**src/rtl/ppu_pixel_out.sv**
```systemverilog
// Final PPU pixel stage: takes 2bpp tile rows, drops fine-scroll pixels,
// maps indices through BGP and emits 160x144 frames with hs/vs pulses.
module ppu_pixel_out #(
  parameter int unsigned LINE_PIXELS = 160,
  parameter int unsigned FRAME_LINES = 144
) (
  input  logic       clk,
  input  logic       rst,
  input  logic       frame_start,
  input  logic       line_start,
  input  logic [2:0] scx_fine,
  input  logic [7:0] bgp,
  input  logic [7:0] tile_lo,
  input  logic [7:0] tile_hi,
  input  logic       tile_valid,
  output logic       tile_ready,
  output logic       ppu_vs,
  output logic       ppu_hs,
  output logic       ppu_de,
  output logic [1:0] ppu_color,
  output logic       busy,
  output logic [7:0] ly
);

  typedef enum logic [1:0] {
    S_IDLE,
    S_DISCARD,
    S_ACTIVE,
    S_ENDLINE
  } state_t;

  state_t     state, state_d;
  logic [7:0] sh_lo, sh_hi, lo_d, hi_d;
  logic [3:0] cnt, cnt_d;
  logic [7:0] px, px_d;
  logic [2:0] disc, disc_d;
  logic [7:0] ly_d;
  logic       vs_d, hs_d, de_d;
  logic [1:0] color_d;
  logic [1:0] idx;

  logic discarding, deq, emit, last, load;

  assign busy       = (state == S_DISCARD) || (state == S_ACTIVE);
  assign discarding = (state == S_DISCARD) && (disc != 3'd0);
  assign deq        = busy && (cnt != 4'd0);
  assign emit       = deq && !discarding;
  assign last       = emit && (px == 8'(LINE_PIXELS - 1));
  // A tile taken alongside the final pixel, or while a frame restart
  // flushes the register, would be thrown away, so no offer is accepted then.
  assign tile_ready = busy && !frame_start && !last &&
                      ((cnt == 4'd0) || ((cnt == 4'd1) && deq));
  assign load       = tile_ready && tile_valid;
  assign idx        = {sh_hi[7], sh_lo[7]};

  always_comb begin
    state_d = state;
    lo_d    = sh_lo;
    hi_d    = sh_hi;
    cnt_d   = cnt;
    px_d    = px;
    disc_d  = disc;
    ly_d    = ly;
    vs_d    = 1'b0;
    hs_d    = 1'b0;
    de_d    = 1'b0;
    color_d = ppu_color;

    unique case (state)
      S_IDLE: begin
        if (line_start && (ly < 8'(FRAME_LINES))) begin
          state_d = S_DISCARD;
          disc_d  = scx_fine;
          px_d    = '0;
        end
      end
      S_DISCARD, S_ACTIVE: begin
        if (deq) begin
          lo_d  = {sh_lo[6:0], 1'b0};
          hi_d  = {sh_hi[6:0], 1'b0};
          cnt_d = cnt - 4'd1;
          if (discarding) begin
            disc_d = disc - 3'd1;
          end else begin
            de_d    = 1'b1;
            color_d = bgp[{idx, 1'b1} -: 2];
            px_d    = px + 8'd1;
          end
        end
        if (load) begin
          lo_d  = tile_lo;
          hi_d  = tile_hi;
          cnt_d = 4'd8;
        end
        if ((state == S_DISCARD) && !discarding) state_d = S_ACTIVE;
        if (last) state_d = S_ENDLINE;
      end
      S_ENDLINE: begin
        hs_d    = 1'b1;
        cnt_d   = '0;
        ly_d    = ly + 8'd1;
        state_d = S_IDLE;
      end
      default: state_d = S_IDLE;
    endcase

    // Frame restart overrides everything, but a coincident line_start
    // still opens line 0.
    if (frame_start) begin
      vs_d    = 1'b1;
      hs_d    = 1'b0;
      de_d    = 1'b0;
      ly_d    = '0;
      cnt_d   = '0;
      px_d    = '0;
      state_d = S_IDLE;
      if (line_start) begin
        state_d = S_DISCARD;
        disc_d  = scx_fine;
      end
    end
  end

  always_ff @(posedge clk) begin
    if (rst) begin
      state     <= S_IDLE;
      sh_lo     <= '0;
      sh_hi     <= '0;
      cnt       <= '0;
      px        <= '0;
      disc      <= '0;
      ly        <= '0;
      ppu_vs    <= 1'b0;
      ppu_hs    <= 1'b0;
      ppu_de    <= 1'b0;
      ppu_color <= '0;
    end else begin
      state     <= state_d;
      sh_lo     <= lo_d;
      sh_hi     <= hi_d;
      cnt       <= cnt_d;
      px        <= px_d;
      disc      <= disc_d;
      ly        <= ly_d;
      ppu_vs    <= vs_d;
      ppu_hs    <= hs_d;
      ppu_de    <= de_d;
      ppu_color <= color_d;
    end
  end

endmodule

```
**config.mk**
```make
export PLATFORM = ihp-sg13g2
export DESIGN_NAME = ppu_pixel_out
export DESIGN_NICKNAME = d
export VERILOG_FILES = /design/src/rtl/ppu_pixel_out.sv
export SDC_FILE = /design/constraint.sdc
export NUM_CORES = 1
export LEC_CHECK = 0
export BUFFER_PORTS_ARGS = -buffer_cell sg13g2_buf_2
export CORE_MARGIN = 22
export CORE_UTILIZATION = 35
export CTS_BUF_LIST = sg13g2_buf_16
export CTS_CLUSTER_DIAMETER = 40
export DETAILED_ROUTE_END_ITERATION = 10
export SETUP_SLACK_MARGIN = 0.02
export SYNTH_ARGS = -nofsm -noshare
export SYNTH_HDL_FRONTEND = slang
export SYNTH_SLANG_ARGS = --single-unit
```
**constraint.sdc**
```tcl
create_clock -name clk -period 1.2 [get_ports clk]
set_input_delay 0.18 -clock clk [delete_from_list [all_inputs] [get_ports clk]]
set_output_delay 0.18 -clock clk [all_outputs]
set_load 0.03 [all_outputs]
```
==> run summary, run 1 <==
After detailed routing, the number of remaining DRC violations is 0. The post-synthesis compound-gate area fraction came out at a little under an eighth. Summed over all nets, the half-perimeter wirelength after detailed placement is approximately 7400 um. For this design the ratio of total power to cell area is 621.3 nW/um2. The number of tap cells inserted is 0. The final period demand of the worst path came out at between 1 and 1.5 ns.

The wire length on Metal3 came out at 4103 um. The max-slew headroom at the worst pin is about nine tenths. The detailed router put a total of ~5600 um of wire on Metal2. TritonCTS built the clock tree.

The fraction of the mapped netlist area in simple logic gates is 27.21%. The sequential cell area came out at 2261 um2. The total congestion overflow came out at 0. The sort of element at the start of the critical path is a register. The fraction of layout instances using a drive strength above 1 came out at between 30% and 40%. The detailed router placed 2,376 vias in this run. The mapped netlist covers about 4800 um2. The aggregate negative setup slack came out at 0 ns. After detailed routing, the average wire length per cell comes to ~22 um.

The number of max-fanout violations in the final report was 0. The count of nets after finishing came out at 474. The static leakage power is ~460 nW. The final critical-path share of the clock period came out at 99.43%. The final weighted congestion in routability-driven placement is between 0.5 and 0.6. The maximum VDD drop came out at roughly 11 mV. The number of maximum-capacitance constraint violations came out at 0. The via count of the first global-routing pass came out at about 2,400. The final layout contains routed wiring with a total length of a little under 10,000 um.

The detailed-routed wire length on Metal4 came out at about 150 um. The final count of pins violating max slew came to 0. The largest net degree at the start of global routing is 9. The total clock buffers created by CTS is 9. Row generation in the floorplan step produced 30 rows.

The antenna diode instance count is 0. The die outline width came out at between 150 and 200 um. Once the floorplan was initialized, standard cells occupied a little over a third of the core. After floorplanning, the core was sized to cover around 13,000 um2. At the pin with the least slew margin, the transition time is between 0.2 and 0.25 ns.

The peak fanout along the critical path came out at 3. The mux contribution to synthesized area is roughly 7.2%. The register clock-pin slew on the reported worst setup and hold paths is ~0.02 ns. The synthesis-to-layout area growth is 37.84%.

The tightest min-delay check is of the in2reg type. The endpoint type of the worst setup path is an output pin. In this run the biggest area consumer among cell types represents between 40% and 50% of the synthesized area.

The combinational family with the most area after synthesis is simple AND/OR/NAND/NOR gates. In the layout the commonest cells are 53 x buf_2, 47 x buf_1, 46 x tiehi. The global-route wire length before repair is 15,070 um. The number of fill cells is between 700 and 800. Prior to clock tree synthesis, the placed netlist has a worst setup slack of -0.002732 ns. The mean cell area of the mapped netlist came out at roughly 17 um2. The count of endpoints failing setup in the final report came out at 0. Once layout is complete, the cells apart from fillers number ~440. In the post-synthesis netlist, the biggest area contributors are dfrbpq_1 47%, nor2_1 5.7%, mux2_1 5.7%, o21ai_1 4.9%, nor3_2 3.4%. The synthesized design contains 46 register bits. The count of input and output buffers came out at between 40 and 50. The die footprint is ~26,000 um2. The maximum clock insertion buffer count came out at 2. The detailed-route vias per instance is around 5.4. The root buffer cell chosen for the clock tree is buf_16. The number of H-tree levels came out at 3. Counting distinct cell types in the post-synthesis netlist gives 36. The CTS sink count came out at 46. The most used flip-flop cell after synthesis is dfrbpq_1. The total area of multi-input combinational cells is ~2500 um2.

The critical path in this run is classified as reg2out. The placed instance count came out at approximately 400. The sum of internal, switching and leakage power came out at 0.004123 W. The area share of xor/xnor cells in the synthesized design is ~2.7%. The signal arrival time at the worst endpoint came out at roughly 1.0 ns.

The required time of the worst setup path is approximately 1.0 ns. The setup slack of the critical path after layout came out at approximately 0.0068 ns. The largest clock skew in the final design came out at ~0.0042 ns. The gate count of the mapped netlist came out at about 290. For this run, the top clock speed supported by timing is roughly 840 MHz. The post-synthesis sequential area ratio came out at ~47%.

The count of boundary I/O pins came out at 47. For this run, the number of Yosys warnings is 1. dfrbpq_1 takes more of the synthesized area than any other cell.

The global-route usage over all layers came out at under 10%. The number of violations reported at the end of detailed-routing iteration 0 is about 110. Once detail routing completed, the nets flagged for antenna violations numbered 0.

The library cell used most frequently in the layout, excluding fill and tap cells, is buf_2. The final core utilization is 49.96%. The number of antenna violations at the first check in global routing is 0. The clock latency at the later pin of the worst-skew pair is ~0.17 ns. The detailed-routing iteration count for the pre-antenna-repair pass came out at 4. In this run the vertical extent of the chip is 161.3 um. Setup repair after global routing could not meet its margin everywhere. The run finished with clean final reports. The number of failing hold endpoints at the final stage came to 0.
per-stage QoR:
stage          instance area [um2]  hold slack (ns)
5_1_grt                       6635           0.1738
3_5_place_dp                  5828           0.2889
6_report                      6635           0.1915
3_3_place_gp                  5828           0.2829
2_1_floorplan                 5140           0.2663
4_1_cts                       6369           0.1826
final cells by class:
type                            count  area share [%]
Clock buffer                        9           6.153
Sequential cell                    46           34.07
Multi-Input combinational cell    219           37.46
Tie cell                           46           5.031
Timing Repair Buffer              112           16.38
Inverter                            8          0.7383
Clock inverter                      2          0.1641
registers in the layout, summed over array words and instances (netlist names):
register	cells
cnt	4
disc	3
ly	8
ppu_color	2
ppu_de	1
ppu_hs	1
ppu_vs	1
px	8
sh_hi	8
sh_lo	8
state	2
final timing paths:
kind / start / endpoint / slack, ns / cells after the start
worst max register to register: state[0]$_SDFFE_PP0P_ / sh_lo[0]$_SDFFE_PP0P_ / 0.03 / 11
worst min-delay path: scx_fine[0] / disc[0]$_SDFF_PP0_ / 0.19 / 3
worst max-delay path: state[0]$_SDFFE_PP0P_ / tile_ready / 0.007 / 8
worst min register to register: px[3]$_SDFFE_PP0P_ / px[3]$_SDFFE_PP0P_ / 0.29 / 1
synth_stat cells, drive strengths merged (5+ instances only):
master and instances:
nor2 49, dfrbpq 46, o21ai 26, nor3 22, a21oi 19, nand2 19
mux2 15, buf 13, nand3 11, and2 8, inv 8, nand2b 6
or2 6, xor2 5
cell families after synthesis:
logic type                after synthesis
xor gates and xnor gates                9
DFF                                    46
muxes                                  17
other                                   1
AOI/OAI and AO/OA                      55
buffers and inverters                  21
and+or+nand+nor                       138
what timing repair did:
action                     4_1_cts  5_1_grt
pin swaps                        5       34
setup buffers                    8       14
cloned                           0        0
setup endpoints to repair        8       31
hold buffers                     0        0
gates resized for setup         12       40
power by group:
| group | switching, W | internal [W] |
|---|---|---|
| clock | 0.000490 | 0.00109 |
| combinational | 0.000205 | 0.000182 |
| sequential | 0.0000167 | 0.00214 |
metal layers:
metal   part of all wire [%]  global-route usage, %  vias to the layer above
Metal5                     0                      0                        -
Metal4                   1.5                      0                        0
Metal3                    42                  7.771                       39
Metal2                    57                  13.52                     1040
Metal1                     -                      -                     1297
critical path: stages, from the launching register on:
cell and delay [ns]:
dfrbpq_2 0.19, xnor2_1 0.13, buf_2 0.11, inv_4 0.02
buf_1 0.06, buf_1 0.06, nand2_1 0.06, a21oi_2 0.08
buf_4 0.13
No activity file was read; power rests on OpenSTA's default activity.
==> inputs of run 2 (changes only) <==
--- a/config.mk
+++ b/config.mk
@@ -13,4 +13,5 @@
 export DETAILED_ROUTE_END_ITERATION = 10
 export SETUP_SLACK_MARGIN = 0.02
+export SLEW_MARGIN = 30
 export SYNTH_ARGS = -nofsm -noshare
 export SYNTH_HDL_FRONTEND = slang
==> constraint.sdc (replaced) <==
create_clock -name clk -period 1.2 [get_ports clk]
set_input_delay 0.18 -clock clk [delete_from_list [all_inputs] [get_ports clk]]
set_output_delay 0.18 -clock clk [all_outputs]
set_load 0.05 [all_outputs]
==> run summary, run 2 (same netlist as run 1, synthesis figures left out) <==
The total length of routed wires came out at 9977 um (was 9840 um). The count of nets after finishing is 474 (unchanged). The final core utilization came out at 49.58% (was 49.96%). The instance area after placement is 5862 um2 (was 5828 um2).

The final critical-path share of the clock period came to 98.53% (was 99.43%). The fraction of layout instances using a drive strength above 1 is 30.54% (was 31.67%). The endpoint type of the worst setup path is a register (was output pin). Run status: finished, final reports clean (unchanged). The classification of the worst setup path is reg2reg (was reg2out). The detailed-routing iteration count for the pre-antenna-repair pass is 4 (unchanged). The wire length on Metal3 came out at 4051 um (was 4103 um). The sort of element at the start of the critical path was a register (unchanged). The slew at the pin with the worst max-slew slack is 0.2066 ns (was 0.2033 ns). The residual antenna-violating net count after detailed routing is 0 (unchanged). The global-route wire length before repair came to 15,650 um (was 15,070 um). The final HPWL from detailed placement is 7722 um (was 7407 um).

The maximum clock insertion buffer count came out at 2 (unchanged). The number of max-fanout violations in the final report came to 0 (unchanged). The clock latency at the later pin of the worst-skew pair came to 0.16 ns (was 0.17 ns). The CTS tree is done (unchanged).

The placed instance count came out at 415 (was 411). The detailed-route vias per instance came out at 5.367 (was 5.376). The final design area excluding fillers was 6584 um2 (was 6635 um2). The count of input and output buffers was 46 (unchanged). The CTS sink count is 46 (unchanged). The floorplan core area came out at 13,280 um2 (unchanged). The number of tap cells inserted came to 0 (unchanged).

The peak fanout along the critical path was 3 (unchanged). The count of endpoints failing setup in the final report is 0 (unchanged). The number of maximum-capacitance constraint violations was 0 (unchanged). The signal arrival time at the worst endpoint was 1.23 ns (was 1.01 ns).

The number of fill cells came out at 793 (was 775). The final period demand of the worst path is 1.182 ns (was 1.193 ns). Leading cell types in the layout, fill and taps excluded: 55 x buf_2, 47 x buf_1, 46 x tiehi (was 53 x buf_2, 47 x buf_1, 46 x tiehi). The required time of the worst setup path came out at 1.25 ns (was 1.02 ns). The largest clock skew in the final design is 0.002803 ns (was 0.004152 ns). The worst hold-check slack is 0.1864 ns (was 0.1915 ns). The global-route usage over all layers came out at 5.330% (was 5.154%). The via count of the first global-routing pass came out at 2,529 (was 2,412). The leading cell type in the layout, fill and taps excluded is buf_2 (unchanged). The post-detailed-route DRC marker count is 0 (unchanged). The die outline height is 161.3 um (unchanged).

The reg-to-reg setup timing slack is 0.02 ns (was 0.03 ns). The final count of pins violating max slew was 0 (unchanged). The synthesis-to-layout area growth came out at 36.79% (was 37.84%). The path class of the lowest-slack min-delay path is in2reg (unchanged). The die footprint came out at 26,010 um2 (unchanged). The post-detailed-route wirelength per cell is 22.57 um (was 22.26 um).

The number of rows created at floorplan came to 30 (unchanged). The register clock-pin slew on the reported worst setup and hold paths came out at 0.02 ns (about the same). The number of failing hold endpoints at the final stage came out at 0 (unchanged). The total clock buffers created by CTS is 9 (unchanged). The total congestion overflow came out at 0 (unchanged). The wire length on Metal2 is 5645 um (was 5586 um).

The number of cells in the finished layout apart from fillers is 442 (unchanged). The max-slew headroom at the worst pin came out at 91.76% (was 91.89%). The die outline width came to 161.3 um (unchanged). The antenna diode instance count came out at 0 (unchanged). The via count is 2,372 (was 2,376). The CTS root buffer is buf_16 (unchanged). The number of H-tree levels came out at 3 (unchanged).

The final weighted congestion in routability-driven placement came to 0.5409 (was 0.5442). The count of boundary I/O pins came out at 47 (unchanged). The static leakage power is 454.1 nW (was 455.5 nW). RSZ-0062 raised after global routing: yes (unchanged). The aggregate negative setup slack came out at 0 ns (unchanged).

The number of antenna violations at the first check in global routing is 0 (unchanged). The number of violations reported at the end of detailed-routing iteration 0 came out at 124 (was 107). The detailed-routed wire length on Metal4 is 242 um (was 150 um). The number of buffers added to fix hold violations after cts came out at 0 (unchanged). The power per standard cell area is 623.6 nW/um2 (was 621.3 nW/um2). The maximum VDD drop is 9.900 mV (was 10.82 mV).

The maximum clock rate came to 845.8 MHz (was 838.1 MHz). The largest net degree at the start of global routing came to 9 (unchanged). The starting utilization of the core area is 36.24% (unchanged).
## run 2: layer usage
layer   up-vias  track usage, %  part of all wire, %
Metal5        -               0                 0.37
Metal4        2               0                  2.4
Metal3       42           8.012                   41
Metal2     1022           14.01                   57
Metal1     1306               -                    -
## run 2: worst paths after layout
check	from	to	cells past startpoint
min reg2reg	px[3]$_SDFFE_PP0P_	px[3]$_SDFFE_PP0P_	1
max	disc[2]$_SDFF_PP0_	cnt[1]$_SDFFE_PP0P_	8
min	rst	ppu_color[1]$_SDFFE_PP0P_	2
max reg2reg	disc[2]$_SDFF_PP0_	cnt[1]$_SDFFE_PP0P_	8
## run 2: layout make-up
type | count | area (um2) | share of cell area (%)
multi-input cells | 219 | 2475 | 37.59
inverters | 8 | 48.99 | 0.7440
tie cells | 46 | 333.8 | 5.070
repair buffers | 112 | 1049 | 15.93
flip-flops and latches | 46 | 2259 | 34.31
clock buffers | 9 | 408.2 | 6.200
clock inverters | 2 | 10.89 | 0.1653
## run 2: repair_timing
item	4_1_cts	5_1_grt
pin swaps	8	37
resized for setup	6	38
setup buffers	9	7
setup endpoints to repair	26	31
## run 2: metrics by stage
step	setup WS (ns)	total power (W)
floorplan	0.03663	0.002379
global placement	0.001533	0.002500
detailed placement	-0.05740	0.002506
CTS	0.01357	0.004104
global route	-0.03981	0.004247
finish	0.01769	0.004106
## run 2: where the power goes
group	internal, W	total, W	switching, W
Combinational	0.000175	0.000391	0.000216
Sequential	0.00213	0.00215	0.0000157
Clock	0.00109	0.00157	0.000471
Total	0.00340	0.00411	0.000702
## run 2: critical path, stage by stage (launching register included)
cell and delay (ns):
dfrbpq_1 0.17, or3_1 0.17, a221oi_1 0.16, buf_1 0.11, buf_1 0.07, a221oi_1 0.07
buf_2 0.11, o21ai_1 0.10, and2_1 0.10
==> inputs of run 3 (changes only) <==
Settings changed: ABC_AREA from default to 1.
==> run summary, run 3 <==
The via count of the first global-routing pass is 2,543 (was 2,529). The final count of pins violating max slew is 0 (unchanged). The register clock-pin slew on the reported worst setup and hold paths is 0.02 ns (about the same). The yosys synthesis warning count was 1 (unchanged). RSZ-0062 raised after global routing: yes (unchanged). Counting stages on the worst path, the most repeated cell is nand2_2. The gate count of the mapped netlist is 311 (was 287).

The final weighted congestion in routability-driven placement is 0.4914 (was 0.5409). The worst-case reg-to-reg path depth came to 12 (was 8). The launching element of the worst setup path is state[1]$_SDFFE_PP0P_ (was disc[2]$_SDFF_PP0_).

Ordered cell list for the critical path: nand2_2 > inv_2 > nor2_2 > buf_2 > nand2_2 > nor2_2 > nand2_2 > buf_2 > and2_2 > buf_8 (was or3_1 > a221oi_1 > buf_1 > buf_1 > a221oi_1 > buf_2 > o21ai_1 > and2_1). The detailed-route vias per instance was 5.079 (was 5.367). The total clock buffers created by CTS is 9 (unchanged). The number of buffers added to fix hold violations after cts came to 0 (unchanged). The beginning of the worst register-to-register path is state[1]$_SDFFE_PP0P_ (was disc[2]$_SDFF_PP0_). The synthesis-to-layout area growth is 44.59% (was 36.79%). The number of failing hold endpoints at the final stage came out at 0 (unchanged). The global-route wire length before repair is 14,710 um (was 15,650 um). The worst stage delay on the critical path is 0.20 ns (was 0.17 ns). The floorplan core area is 12,950 um2 (was 13,280 um2). The standard cell with the maximum stage delay on the critical path is dfrbpq_2 (was dfrbpq_1). The largest net degree at the start of global routing came out at 9 (unchanged). The area share of the leading cell type in the synthesized netlist is 49.27% (was 46.82%). The classification of the worst setup path is reg2out (was reg2reg).

The peak fanout along the critical path was 4 (was 3). The setup slack of the critical path after layout is -0.04787 ns (was 0.01769 ns). Run status: finished with violations (was finished, final reports clean). The final period demand of the worst path is 1.248 ns (was 1.182 ns). The fraction of layout instances using a drive strength above 1 is 26.14% (was 30.54%). The count of nets after finishing came out at 509 (was 474). The final critical-path share of the clock period is 104.0% (was 98.53%). The global-route usage over all layers was 5.209% (was 5.330%). The die footprint came to 25,070 um2 (was 26,010 um2). The required time of the worst setup path is 1.02 ns (was 1.25 ns). The reg-to-reg setup timing slack is -0.03 ns (was 0.02 ns). The die outline width is 158.3 um (was 161.3 um). The worst min-delay path startpoint was tile_lo[7] (was rst). The residual antenna-violating net count after detailed routing is 0 (unchanged). The post-detailed-route DRC marker count came to 0 (unchanged). The antenna diode instance count is 0 (unchanged). The number of rows created at floorplan is 30 (unchanged).

Ranking of synthesized cells by instance count: 46 x dfrbpq_1, 45 x nand2_1, 43 x a21oi_1, 43 x inv_1, 23 x o21ai_1 (was 46 x dfrbpq_1, 38 x nor2_1, 26 x o21ai_1). The placed instance count is 450 (was 415). The max-slew headroom at the worst pin is 93.90% (was 91.76%).

The capturing point of the worst reg2reg path is cnt[0]$_SDFFE_PP0P_ (was cnt[1]$_SDFFE_PP0P_). The number of H-tree levels was 3 (unchanged). The maximum clock rate was 801.4 MHz (was 845.8 MHz).

The power per standard cell area came out at 646.2 nW/um2 (was 623.6 nW/um2). The clock latency at the later pin of the worst-skew pair came out at 0.16 ns (about the same). The slew at the pin with the worst max-slew slack is 0.1530 ns (was 0.2066 ns). The largest clock skew in the final design came out at 0.003261 ns (was 0.002803 ns).

The leading cell type by number of instances after synthesis is dfrbpq_1 (unchanged). The static leakage power is 434.5 nW (was 454.1 nW). The number of max-fanout violations in the final report is 0 (unchanged). The maximum VDD drop is 6.479 mV (was 9.900 mV). Leading cell types in the layout, fill and taps excluded: 53 x buf_1, 52 x buf_2, 46 x tiehi (was 55 x buf_2, 47 x buf_1, 46 x tiehi). The die outline height is 158.3 um (was 161.3 um). The detailed-routing iteration count for the pre-antenna-repair pass is 4 (unchanged). The starting utilization of the core area came out at 35.31% (was 36.24%). The number of fill cells is 777 (was 793). The last element of the critical path is tile_ready (was cnt[1]$_SDFFE_PP0P_). Leading cell types by total area after synthesis: dfrbpq_1 49%, a21oi_1 8.5%, nand2_1 7.1%, mux2_1 5.6%, inv_1 5.1% (was dfrbpq_1 47%, nor2_1 5.7%, mux2_1 5.7%, o21ai_1 4.9%, nor3_2 3.4%). The leading cell type in the layout, fill and taps excluded is buf_1 (was buf_2). The post-detailed-route wirelength per cell came out at 19.56 um (was 22.57 um).

The count of boundary I/O pins came out at 47 (unchanged). The count of endpoints failing setup in the final report is 8 (was 0). The total congestion overflow was 0 (unchanged). The number of violations reported at the end of detailed-routing iteration 0 is 95 (was 124). The number of antenna violations at the first check in global routing came out at 0 (unchanged). The final design area excluding fillers was 6613 um2 (was 6584 um2).

The maximum clock insertion buffer count is 2 (unchanged). The path class of the lowest-slack min-delay path is in2reg (unchanged). The sort of element at the start of the critical path is a register (unchanged).

The count of distinct cell types in the synthesized netlist was 27 (was 36). The total length of routed wires is 9428 um (was 9977 um). The worst hold-check slack is 0.1844 ns (was 0.1864 ns). The instance area after placement came out at 5663 um2 (was 5862 um2). The number of tap cells inserted came out at 0 (unchanged). The count of input and output buffers came out at 46 (unchanged).

The CTS tree is done (unchanged). The final HPWL from detailed placement came out at 7196 um (was 7722 um). The signal arrival time at the worst endpoint is 1.07 ns (was 1.23 ns). The CTS sink count came to 46 (unchanged). The post-synthesis sequential area ratio came out at 49.27% (was 46.82%). The endpoint type of the worst setup path is an output pin (was register).

The number of cells in the finished layout apart from fillers came out at 482 (was 442). The number of flip-flops and latches in the synthesized netlist came to 46 (unchanged). The via count was 2,448 (was 2,372).

The dominant register cell in the synthesized netlist is dfrbpq_1 (unchanged). The CTS root buffer is buf_16 (unchanged). The post-synth design cell area is 4574 um2 (was 4814 um2). The number of maximum-capacitance constraint violations came to 0 (unchanged). The cell taking the most area after synthesis is dfrbpq_1 (unchanged).

The checks that failed: negative setup slack. The minimum setup slack after placement was -0.05867 ns (was -0.05740 ns). The mean cell area of the mapped netlist came out at 14.71 um2 (was 16.77 um2).
## run 3: cell types whose count changed in the layout (fill, tap and decap cells not counted), sizes merged, moves of 8 or more
| cell | previous run | this run |
|---|---|---|
| nand2 | 19 | 49 |
| nor2 | 49 | 25 |
| inv | 10 | 52 |
| a21oi | 19 | 43 |
| buf | 121 | 129 |
## run 3: how the worst min path moves through the flow
| stage | slack [ns] | depth (start not counted) | end |
|---|---|---|---|
| after global routing | 0.17 | 3 | sh_hi[2]$_SDFFE_PP0P_ |
| after CTS | 0.17 | 3 | sh_hi[2]$_SDFFE_PP0P_ |
| final | 0.18 | 3 | sh_lo[7]$_SDFFE_PP0P_ |
| after global placement | 0.26 | 1 | px[7]$_SDFFE_PP0P_ |
| after floorplan | 0.25 | 1 | px[7]$_SDFFE_PP0P_ |
| after detailed placement | 0.27 | 1 | px[7]$_SDFFE_PP0P_ |
## run 3: per-stage QoR
step	power (W)	setup TNS, ns	utilization, %
after CTS	0.004246	-0.02030	48.95
after detailed placement	0.002596	-0.5351	43.71
after global routing	0.004415	-1.902	51.05
final	0.004274	-0.1795	51.05
after global placement	0.002588	-0.02117	43.71
after floorplan	0.002455	-0.001610	-
## run 3: worst max-delay path, delay by kind of cell (launching register included)
kind	cells	cell delay [ns]
buffers and inverters	4	0.30
and+or+nand+nor	6	0.41
DFF	1	0.20
## run 3: cells by family after synthesis
family                 count (synthesis)  share of synthesized area (%)
AND/OR/NAND/NOR                      123                          22.29
AO/OA/AOI/OAI                         69                          13.88
other                                  1                         0.1587
XOR/XNOR                               3                         0.9520
multiplexers                          14                          5.553
flip-flops                            46                          49.27
buffers and inverters                 55                          7.894
## run 3: timing repair
action / CTS / global route
resized for setup: 27 / 44
endpoints found under the setup margin: 30 / 37
setup buffers: 13 / 5
pin swaps: 11 / 17
hold endpoints to repair: 0 / 0
## run 3: where the power goes
group	internal, W	switching (W)	total, W
Clock	0.00111	0.000482	0.00159
Combinational	0.000229	0.000276	0.000505
Sequential	0.00216	0.0000233	0.00218
## run 3: layer usage
metal   wire, um  share of wire, %  global-route usage [%]  up-vias
Metal5         0                 0                       0        -
Metal4       305               3.2                       0        0
Metal3      4025                43                   8.345       52
Metal2      5096                54                   13.04     1044
Metal1         -                 -                       -     1352
## run 3: final cells by class
type                    instances  area [um2]  share of cell area [%]
flip-flops and latches         46        2261                   34.18
tie cells                      46       333.8                   5.048
repair buffers                120        1217                   18.41
multi-input cells             209        2081                   31.47
inverters                      45       274.0                   4.143
clock inverters                 7       38.10                  0.5761
clock buffers                   9       408.2                   6.173
